$ cat src/rtl/wb_occf_sink_arbiter.sv
// Packet-level round-robin arbiter sharing one OCC fabric sink between g_NUM_SRC sources.
// A source owns the link from cyc rise to cyc fall; responses still in flight afterwards are drained.
module wb_occf_sink_arbiter #(
  parameter int unsigned g_NUM_SRC         = 2,
  parameter int unsigned g_ADDR_WIDTH      = 4,
  parameter int unsigned g_DATA_WIDTH      = 128,
  parameter int unsigned g_MAX_OUTSTANDING = 15
) (
  input  logic                                  clk_i,
  input  logic                                  rst_i,
  input  logic [g_NUM_SRC*g_DATA_WIDTH-1:0]     snk_dat_i,
  input  logic [g_NUM_SRC*g_ADDR_WIDTH-1:0]     snk_adr_i,
  input  logic [g_NUM_SRC*(g_DATA_WIDTH/8)-1:0] snk_sel_i,
  input  logic [g_NUM_SRC-1:0]                  snk_cyc_i,
  input  logic [g_NUM_SRC-1:0]                  snk_stb_i,
  input  logic [g_NUM_SRC-1:0]                  snk_we_i,
  output logic [g_NUM_SRC-1:0]                  snk_stall_o,
  output logic [g_NUM_SRC-1:0]                  snk_ack_o,
  output logic [g_NUM_SRC-1:0]                  snk_err_o,
  output logic [g_NUM_SRC-1:0]                  snk_rty_o,
  output logic [g_DATA_WIDTH-1:0]               src_dat_o,
  output logic [g_ADDR_WIDTH-1:0]               src_adr_o,
  output logic [g_DATA_WIDTH/8-1:0]             src_sel_o,
  output logic                                  src_cyc_o,
  output logic                                  src_stb_o,
  output logic                                  src_we_o,
  input  logic                                  src_stall_i,
  input  logic                                  src_ack_i,
  input  logic                                  src_err_i,
  input  logic                                  src_rty_i,
  output logic [g_NUM_SRC-1:0]                  grant_o,
  output logic                                  busy_o,
  output logic                                  proto_err_o
);
  localparam int unsigned SW = g_DATA_WIDTH / 8;
  localparam int unsigned IW = $clog2(g_NUM_SRC);
  localparam int unsigned CW = $clog2(g_MAX_OUTSTANDING + 1);
  localparam logic [CW-1:0] MAX_OUT  = CW'(g_MAX_OUTSTANDING);
  localparam logic [IW-1:0] LAST_RST = IW'(g_NUM_SRC - 1);
  localparam logic [g_NUM_SRC-1:0] ONE_HOT0 = {{(g_NUM_SRC-1){1'b0}}, 1'b1};

  typedef enum logic [1:0] {S_IDLE, S_GRANT, S_DRAIN} state_t;

  state_t        state;
  logic [IW-1:0] cur;
  logic [IW-1:0] last;
  logic [IW-1:0] win;
  logic [IW-1:0] cand;
  logic          found;
  logic [CW-1:0] outst;
  logic [CW-1:0] outst_nxt;
  logic          accept;
  logic          resp;
  logic          ovf;

  // Round-robin search starting just above the previous winner.
  always_comb begin
    found = 1'b0;
    win   = '0;
    cand  = '0;
    for (int unsigned i = 1; i <= g_NUM_SRC; i++) begin
      cand = IW'((32'(last) + i) % g_NUM_SRC);
      if (!found && snk_cyc_i[cand]) begin
        found = 1'b1;
        win   = cand;
      end
    end
  end

  always_comb begin
    accept    = src_stb_o & ~src_stall_i;
    resp      = (state != S_IDLE) & (src_ack_i | src_err_i | src_rty_i);
    outst_nxt = outst;
    ovf       = 1'b0;
    if (accept && !resp) begin
      if (outst == MAX_OUT) ovf = 1'b1;
      else                  outst_nxt = outst + 1'b1;
    end else if (resp && !accept && outst != '0) begin
      outst_nxt = outst - 1'b1;
    end
  end

  always_comb begin
    src_dat_o   = '0;
    src_adr_o   = '0;
    src_sel_o   = '0;
    src_cyc_o   = 1'b0;
    src_stb_o   = 1'b0;
    src_we_o    = 1'b0;
    snk_stall_o = '1;
    snk_ack_o   = '0;
    snk_err_o   = '0;
    snk_rty_o   = '0;
    case (state)
      S_GRANT: begin
        src_dat_o = snk_dat_i[cur*g_DATA_WIDTH +: g_DATA_WIDTH];
        src_adr_o = snk_adr_i[cur*g_ADDR_WIDTH +: g_ADDR_WIDTH];
        src_sel_o = snk_sel_i[cur*SW +: SW];
        // cyc stays up while strobes are outstanding so an early cyc drop hands over to DRAIN without a gap
        src_cyc_o = snk_cyc_i[cur] | (outst != '0);
        src_stb_o = snk_stb_i[cur];
        src_we_o  = snk_we_i[cur];
        snk_stall_o[cur] = src_stall_i;
        snk_ack_o[cur]   = src_ack_i;
        snk_err_o[cur]   = src_err_i;
        snk_rty_o[cur]   = src_rty_i;
      end
      S_DRAIN: src_cyc_o = 1'b1;
      default: ;
    endcase
  end

  always_ff @(posedge clk_i or posedge rst_i) begin
    if (rst_i) begin
      state       <= S_IDLE;
      cur         <= '0;
      last        <= LAST_RST;
      outst       <= '0;
      grant_o     <= '0;
      busy_o      <= 1'b0;
      proto_err_o <= 1'b0;
    end else begin
      outst       <= outst_nxt;
      proto_err_o <= ovf;
      case (state)
        S_IDLE: begin
          if (|snk_cyc_i) begin
            state   <= S_GRANT;
            cur     <= win;
            grant_o <= ONE_HOT0 << win;
            busy_o  <= 1'b1;
          end
        end
        S_GRANT: begin
          if (!snk_cyc_i[cur]) begin
            last    <= cur;
            grant_o <= '0;
            if (outst_nxt == '0) begin
              state  <= S_IDLE;
              busy_o <= 1'b0;
            end else begin
              state       <= S_DRAIN;
              proto_err_o <= 1'b1;
            end
          end
        end
        S_DRAIN: begin
          if (outst_nxt == '0) begin
            state  <= S_IDLE;
            busy_o <= 1'b0;
          end
        end
        default: state <= S_IDLE;
      endcase
    end
  end
endmodule

$ cat config.mk
export PLATFORM = asap7
export DESIGN_NAME = wb_occf_sink_arbiter
export DESIGN_NICKNAME = d
export VERILOG_FILES = /design/src/rtl/wb_occf_sink_arbiter.sv
export SDC_FILE = /design/constraint.sdc
export NUM_CORES = 1
export LEC_CHECK = 0
export ABC_CLOCK_PERIOD_IN_PS = 450
export BUFFER_PORTS_ARGS = -buffer_cell BUFx2_ASAP7_75t_R
export CAP_MARGIN = 10
export CORE_AREA = 1 1 15.1 15.3
export CORNER = TC
export CTS_CLUSTER_SIZE = 28
export DETAILED_ROUTE_END_ITERATION = 7
export DIE_AREA = 0 0 16.1 16.3
export PLACE_DENSITY_LB_ADDON = 0.05
export SETUP_SLACK_MARGIN = 30.0
export SLEW_MARGIN = 20
export SYNTH_ARGS = -nofsm -noshare
export SYNTH_HDL_FRONTEND = slang
export SYNTH_SLANG_ARGS = --single-unit
$ cat constraint.sdc
# times in ps, capacitances in fF
create_clock -name clk_i -period 450 [get_ports clk_i]
set_input_delay 67.5 -clock clk_i [delete_from_list [all_inputs] [get_ports clk_i]]
set_output_delay 67.5 -clock clk_i [all_outputs]
set_load 2 [all_outputs]
Word level (Yosys, flattened, before mapping). Cells that the tools add are included.

Bits in registers: 12. Word-level logic and storage cells: 102. Bits of input ports: 308. Output and inout bits: 163.

Add/subtract/negate cells: 4. $lt $le $gt $ge: 4. Multiplexer cells: 45. Reduce and logical (&&, ||, !) cells: 20. Equality and inequality tests: 6. Bitwise gates (word level): 12. Shift-type cells: 4.

Operators with widths (count): $shiftx 256x9->128 (1); $mux 128 (1); $shiftx 32x6->16 (1); $mux 1 (24); $mux 2 (10); $mux 16 (1); $mux 4 (4); $reduce_and 3->1 (3); $shiftx 8x4->4 (1); $and 2x2->2 (3); $lt 1x2->1 const B (3); $ne 2x2->1 const B (3); $pmux 2 s3 (1); $logic_and 1x1->1 (5); $add 4x1->4 const B (1); $eq 4x4->1 const B (1); $logic_not 4->1 (1); $pmux 2 s2 (1); $reduce_and 2->1 (2); $reduce_bool 2->1 (2); $reduce_bool 4->1 (1); $sub 4x1->4 const B (1); $logic_not 1->1 (3); $or 1x1->1 (3); 15 further kinds (18).

Depth between registers and ports, before layout. Gate-level depths: netlist of the first run.

Word-level depth: 13. Mapped depth: 6. Depth with buffers taken out: 5.

Worst setup path before layout of the first run. Ideal clock, no wire load.

Path kind: reg2out. Start: register state[0]. End: output port src_dat_o[100]. Path slack: 166.1 ps. Data required time: 382.5 ps. Data arrival time: 216.4 ps. Path buffers: 3. Cell stages (with the launch flop): 7. Cells stage by stage: DFFASRHQNx1 -> BUFx6f -> INVx1 -> AND2x2 -> BUFx2 -> BUFx2 -> AND2x2.

Word-level cells in the longest chain between the ends: 2.

Ends and longest elaborated chain: from (decl) (line 44) `state_t state;`; from (signal assigned) (line 115) `state <= S_IDLE;`; from (signal assigned) (line 128) `state <= S_GRANT;`; from (signal assigned) (line 139) `state <= S_IDLE;`; $eq 2x1->1 (line 94) `case (state)`; $mux 128 (line 94); to (decl) (line 21) `output logic [g_DATA_WIDTH-1:0] src_dat_o,`.

No other way between the ends.

Final worst setup path of the first run.
Start: register cur. End: output port src_dat_o[34].

Word-level cells in the longest chain between the ends: 2.

Ends and longest elaborated chain: from (decl) (line 45) `logic [IW-1:0] cur;`; from (signal assigned) (line 129) `cur <= win;`; $shiftx 256x9->128 (line 96) `src_dat_o = snk_dat_i[cur*g_DATA_WIDTH +: g_DATA_WIDTH];`; $mux 128 (line 94).

No other way between the ends.

==> impl_metrics.toml, run 1 <==
[floorplan]
rows = 52
top_level_ports = 471
start_util_pct = 29.0
die_x_um = 16.1
fp.dieH_um = 16.3
die-area_um2 = 262
coreArea_um2 = 197

[synth]
synth_top_area_cell = "AND2x2"
synth.distinct_cells = 30
synth_flop_cell = "DFFASRHQNx1"
synth.avg_cell_area_um2 = 0.0936
syn_inst = 610
ys_warn_count = 1
ys_ff_latch = 12
syn_area_um2 = 57.1
seq_area_frac_synth_pct = 7.97
async_flop_share_pct = 100
synthTopCellsByArea = "AND2x2, AO21x1, DFFASRHQNx1, BUFx2, AND3x1"
yosysTopAreaCellShare_pct = 46.6

[clocking]
clk_pin_slew_worst_paths_ps = 18
clkLatencyLatePin_ps = 49
clockRootBuffer = "BUFx4"
postCtsSetupRepairBufs = 0
htreeDepth = 1
cts_sinks = 12
cts_buffer_depth = 2
cts_made_buffers = 3
cts_tree = "done"

[flow_run]
maxCapViolCount = 0

[worst_setup_path]
end_kind = "output pin"
critPathArrivalTime_ps = 342
crit_start = "cur$_DFFE_PP0P_"
crit_family = "buffers and inverters"
cp_common_cell = "AND2x2"
cp_slowest_stage_delay_ps = 82
crit_buf_inv = 2
critical_path.max_fanout = 77
crit_path_cell_trace = "BUFx4 > AND2x2 > AO21x1 > AND2x2 > BUFx2"
regToRegStartpoint = "cur$_DFFE_PP0P_"
cpMaxStageDelayCell = "DFFASRHQNx1"
crit_type = "register to output pin"
worstSetupStartpointType = "register"
worst_ep_required_time_ps = 383

[final_layout]
finalInstanceArea_um2 = 92.1
insertedDiodeCount = 0
num-fill-cells = 1179
multi_input_area_um2 = 47.5
drive_above_1_share_pct = 77.5
layout.nets = 1355
final_common_cell = "BUFx2"
mostFrequentLayoutCells = "BUFx2, AND2x2, AO21x1"
regArea_um2 = 4.55
area_delta_synth_final_pct = 61.3

[pwr]
leakagePower_uw = 0.0894
peakVddDrop_mv = 3.17
power.density_nw_per_um2 = 12800

[placement]
gp_congestion = 0.595
dpl_cell_area_um2 = 91.6
portBuffers = 470
dp_hpwl_mm = 2.18

[timing]
worst-slew-pin-transition_ps = 155
slew_headroom_pct = 51.7
setup-tns-final_ps = 0
slew_viol_final = 0
rsz0062_at_grt = "no"
setup_viol = 0
skew_ps = 2.80
finalHoldViolCount = 0
max_freq_mhz = 2440
finalCritPeriodShare_pct = 91.0
period_needed_ps = 410

[global_routing]
grt-ovfl-total = 0
grt_pass1_vias = 6427
grt_pass1_wl_mm = 3.76
grt_max_degree = 91
groute.usage.overall_pct = 11.3

[drt]
firstDrtPassIters = 4
drc = 0
num_vias = 6895
finalWirelength_mm = 2.59
ant_nets = 0
drt_iter0_drc = 194
vias_per_cell = 6.00
wl_per_cell_um = 2.25

[worst_hold_path]
min_path_type = "input port to async pin"

[outcome]
outcome = "finished clean"
## registers in the layout, indices dropped and copies added, names as in the netlist
name and count:
busy_o 1, cur 1, grant_o 2, last 1
outst 4, proto_err_o 1, state 2
## where the power goes
part	internal (uW)	total, uW	switching (uW)	leakage [uW]
clock	19.4	30.3	10.9	0.000597
combinational	574	1070	498	0.0867
sequential	52.4	76.3	24.0	0.00210
total	646	1180	532	0.0894
## path summary, 6_finish.rpt
path | to | slack, ps | depth (start not counted)
min | state[1]$_DFFE_PP0P_ | 41 | 2
min in group clk_i | grant_o[0]$_DFFE_PP0P_ | 56 | 3
max | src_dat_o[34] | 40 | 5
min reg2reg | grant_o[1]$_DFFE_PP0P_ | 56 | 1
max reg2reg | outst[1]$_DFF_PP0_ | 129 | 6
max in group asynchronous | last$_DFFE_PP1P_ | 357 | 2
## final cells by class
cell class | count | area share [%]
multi-input cells | 526 | 51.6
repair buffers | 478 | 38.3
flip-flops and latches | 12 | 4.94
well taps | 104 | 3.29
inverters | 14 | 0.744
clock buffers | 4 | 0.523
tie cells | 12 | 0.570
## worst register-to-register path, stage by stage, from the launching register on
cell         delay, ps
DFFASRHQNx1         80
BUFx3               49
AND2x2              34
AOI21x1             20
OR4x2               60
OA211x2             42
OAI22x1             15
## Yosys cell counts, types with 2 or more instances
library cell,count
BUFx6f,2
OA211x2,6
AOI21x1,5
INVx1,13
OAI22x1,2
OAI21x1,6
OR2x2,2
AO221x1,2
NOR2x1,4
AO21x1,156
OA21x2,7
AND2x2,304
NAND2x1,5
OR3x1,6
DFFASRHQNx1,12
BUFx2,54
AND3x1,11
## cells by family (layout without fill, tap and decap cells)
| logic type | after synthesis | in the layout | synth area share, % |
|---|---|---|---|
| simple gates | 337 | 337 | 51.9 |
| compound gates | 188 | 188 | 31.1 |
| buf+inv | 71 | 496 | 8.68 |
| flops | 12 | 12 | 7.97 |
| other cells | 1 | 12 | 0.0766 |
| xor+xnor | 1 | 1 | 0.281 |
## per-stage QoR
step	cells	hold WS [ps]	utilization (%)	setup slack [ps]	total power, uW
detailed placement	1146	57.4	46.5	103	1160
floorplan	621	54.8	-	166	909
global placement	1146	57.0	46.5	105	1160
finish	1150	40.7	46.7	40.5	1180
global route	1150	44.4	46.7	31.8	1240
CTS	1150	42.4	46.7	46.9	1190
## routing by layer
metal  vias up  GRT usage, %  routed length, um
M1        2847             -                  -
M2        3145          20.7                787
M3         640          18.9                959
M4         259          9.69                509
M5           2          7.32                335
M6           2             0                  0
M7           -             0                  0
## timing repair
item | in CTS | in global routing
endpoints found under the setup margin | 0 | 25
hold endpoints to repair | 0 | 0
gates resized for setup | 0 | 1
hold buffers | 0 | 0
Power figures use the tool's default switching activity.
==> run 2, diff against run 1 <==
--- a/config.mk
+++ b/config.mk
@@ -5,14 +5,15 @@
 export SDC_FILE = /design/constraint.sdc
 export NUM_CORES = 1
 export LEC_CHECK = 0
+export ABC_AREA = 1
 export ABC_CLOCK_PERIOD_IN_PS = 450
 export BUFFER_PORTS_ARGS = -buffer_cell BUFx2_ASAP7_75t_R
 export CAP_MARGIN = 10
-export CORE_AREA = 1 1 15.1 15.3
+export CORE_AREA = 1 1 15 15.2
 export CORNER = TC
 export CTS_CLUSTER_SIZE = 28
 export DETAILED_ROUTE_END_ITERATION = 7
-export DIE_AREA = 0 0 16.1 16.3
+export DIE_AREA = 0 0 16 16.2
 export PLACE_DENSITY_LB_ADDON = 0.05
 export SETUP_SLACK_MARGIN = 30.0
 export SLEW_MARGIN = 20
==> impl_metrics.toml, run 2 <==
[synth]
synth.avg_cell_area_um2 = 0.104
synthTopCellsByArea = "OA21x2, DFFASRHQNx1, BUFx2, OAI21x1, INVx1"
synth_flop_cell = "DFFASRHQNx1"
synth.distinct_cells = 26
synth_top_area_cell = "OA21x2"
synth_comb_area_leader = "compound AO/OA/AOI/OAI gates"
seq_area_frac_synth_pct = 9.47
async_flop_share_pct = 100
ys_warn_count = 1
synth_simple_gate_area_share_pct = 8.74
synthAdderAreaFrac_pct = 0
ys_ff_latch = 12
syn_inst = 464
yosysTopAreaCellShare_pct = 63.8
syn_area_um2 = 48.0
synth_compound_area_share_pct = 70.8
yosysMostFrequentCell = "OA21x2"
synth-xor-area-share_pct = 0.334
ys_top_cells_by_count = "OA21x2, BUFx2, INVx1"

[drt]
drt_iter0_drc = 81
drc = 0
num_vias = 6674
vias_per_cell = 6.59
finalWirelength_mm = 2.52
firstDrtPassIters = 3
wl_per_cell_um = 2.49
ant_nets = 0

[global_routing]
grt_max_degree = 155
groute.usage.overall_pct = 11.1
grt_pass1_vias = 6412
grt-ovfl-total = 0
grt_pass1_wl_mm = 3.63

[final_layout]
mostFrequentLayoutCells = "BUFx2, OA21x2, INVx1"
num-fill-cells = 1108
layout.nets = 1218
drive_above_1_share_pct = 87.9
final_common_cell = "BUFx2"
regMostFlops = "outst"
insertedDiodeCount = 0
area_delta_synth_final_pct = 74.9
finalInstanceArea_um2 = 84.0
largest_register_ffs = 4
largestRegisters = "outst: 4 flops, grant_o: 2 flops, state: 2 flops"

[placement]
gp_congestion = 0.601
portBuffers = 470
dpl_cell_area_um2 = 82.8
dp_hpwl_mm = 2.13

[floorplan]
top_level_ports = 471
die-area_um2 = 259
fp.dieH_um = 16.2
rows = 52
start_util_pct = 24.6
coreArea_um2 = 196
die_x_um = 16

[clocking]
cts_made_buffers = 3
htreeDepth = 1
clk_pin_slew_worst_paths_ps = 17
clkLatencyLatePin_ps = 49
cts_buffer_depth = 2
clockRootBuffer = "BUFx4"
cts_sinks = 12
cts_tree = "done"

[worst_setup_path]
critical_path.max_fanout = 100
worstSetupStartpointType = "register"
crit_type = "register to output pin"
crit_family = "buffers and inverters"
end_kind = "output pin"
crit_path_cell_trace = "INVx4 > BUFx10 > BUFx24 > OR3x1 > BUFx2"
worst_ep_required_time_ps = 383
cpMaxStageDelayCell = "DFFASRHQNx1"
cp_slowest_stage_delay_ps = 77
crit_buf_inv = 4
critPathArrivalTime_ps = 363

[timing]
setup_viol = 0
finalCritPeriodShare_pct = 95.7
max_freq_mhz = 2320
period_needed_ps = 431
worst-slew-pin-transition_ps = 201
skew_ps = 2.07
setup-tns-final_ps = 0
finalHoldViolCount = 0
rsz0062_at_grt = "no"
slew_viol_final = 0
slew_headroom_pct = 37.2

[pwr]
peakVddDrop_mv = 4.34
power.density_nw_per_um2 = 15900
leakagePower_uw = 0.0791

[flow_run]
maxCapViolCount = 0

[worst_hold_path]
min_path_type = "input port to async pin"

[outcome]
outcome = "finished clean"
-- run 2: kinds of logic (layout without fill, tap and decap cells) --
family                    count (synthesis)  in the layout
AOI/OAI and AO/OA                       331            331
xor gates and xnor gates                  1              1
buffers and inverters                    78            511
DFF                                      12             12
other                                     1             12
and+or+nand+nor                          41             41
-- run 2: final cells by class --
cell class                 count  area (um2)  share of cell area (%)
sequential                    12        4.55                    5.42
tap                          104        3.03                    3.61
clock buffer                   3       0.306                   0.365
inverter                      26        1.24                    1.48
tie                           12       0.525                   0.625
multi-input combinational    373        38.4                    45.7
timing repair buffer         482        36.0                    42.8
-- run 2: path summary, 6_finish.rpt --
kind / startpoint / end / slack [ps] / depth (start not counted)
min in group clk_i: busy_o$_DFFE_PP0P_ / busy_o$_DFFE_PP0P_ / 57 / 1
worst min register to register: busy_o$_DFFE_PP0P_ / busy_o$_DFFE_PP0P_ / 57 / 1
worst max-delay path: cur$_DFFE_PP0P_ / snk_stall_o[0] / 19 / 5
worst min-delay path: rst_i / outst[1]$_DFF_PP0_ / 42 / 2
worst max register to register: state[1]$_DFFE_PP0P_ / busy_o$_DFFE_PP0P_ / 117 / 8
max in group asynchronous: rst_i / last$_DFFE_PP1P_ / 355 / 2
-- run 2: routing by layer --
| metal | wire, um | part of all wire, % | vias to the layer above | global-route usage [%] |
|---|---|---|---|---|
| M1 | - | - | 2539 | - |
| M2 | 737 | 29 | 3212 | 19.1 |
| M3 | 988 | 39 | 630 | 19.5 |
| M4 | 434 | 17 | 289 | 8.29 |
| M5 | 356 | 14 | 4 | 8.47 |
| M6 | 0 | 0 | 0 | 0 |
| M7 | 0 | 0 | - | 0 |
-- run 2: per-stage QoR --
stage	power, uW	utilization [%]	std cells	setup slack [ps]	hold slack (ps)
after floorplan	992	-	475	141	55.2
after global placement	1300	42.3	1004	88.2	57.5
final	1340	42.9	1012	19.3	41.8
after detailed placement	1300	42.3	1004	83.7	57.9
after CTS	1320	42.5	1007	36.6	41.6
after global routing	1400	42.9	1012	31.0	41.6
-- run 2: repair_timing --
item | CTS | global route
hold buffers | 0 | 0
resized for setup | 1 | 2
setup endpoints to repair | 5 | 134
hold endpoints to repair | 0 | 0
setup buffers | 0 | 4
-- run 2: power by group --
| group | internal [uW] | switching [uW] |
|---|---|---|
| combinational | 673 | 577 |
| clock | 12.0 | 10.3 |
| sequential | 51.0 | 13.7 |
-- run 2: worst reg2reg max path, delay by kind of cell, from the launching register on --
| family | cells | stage delay, ps |
|---|---|---|
| buffers and inverters | 2 | 82 |
| AND/OR/NAND/NOR | 4 | 113 |
| AO/OA/AOI/OAI | 2 | 45 |
| flip-flops | 1 | 75 |
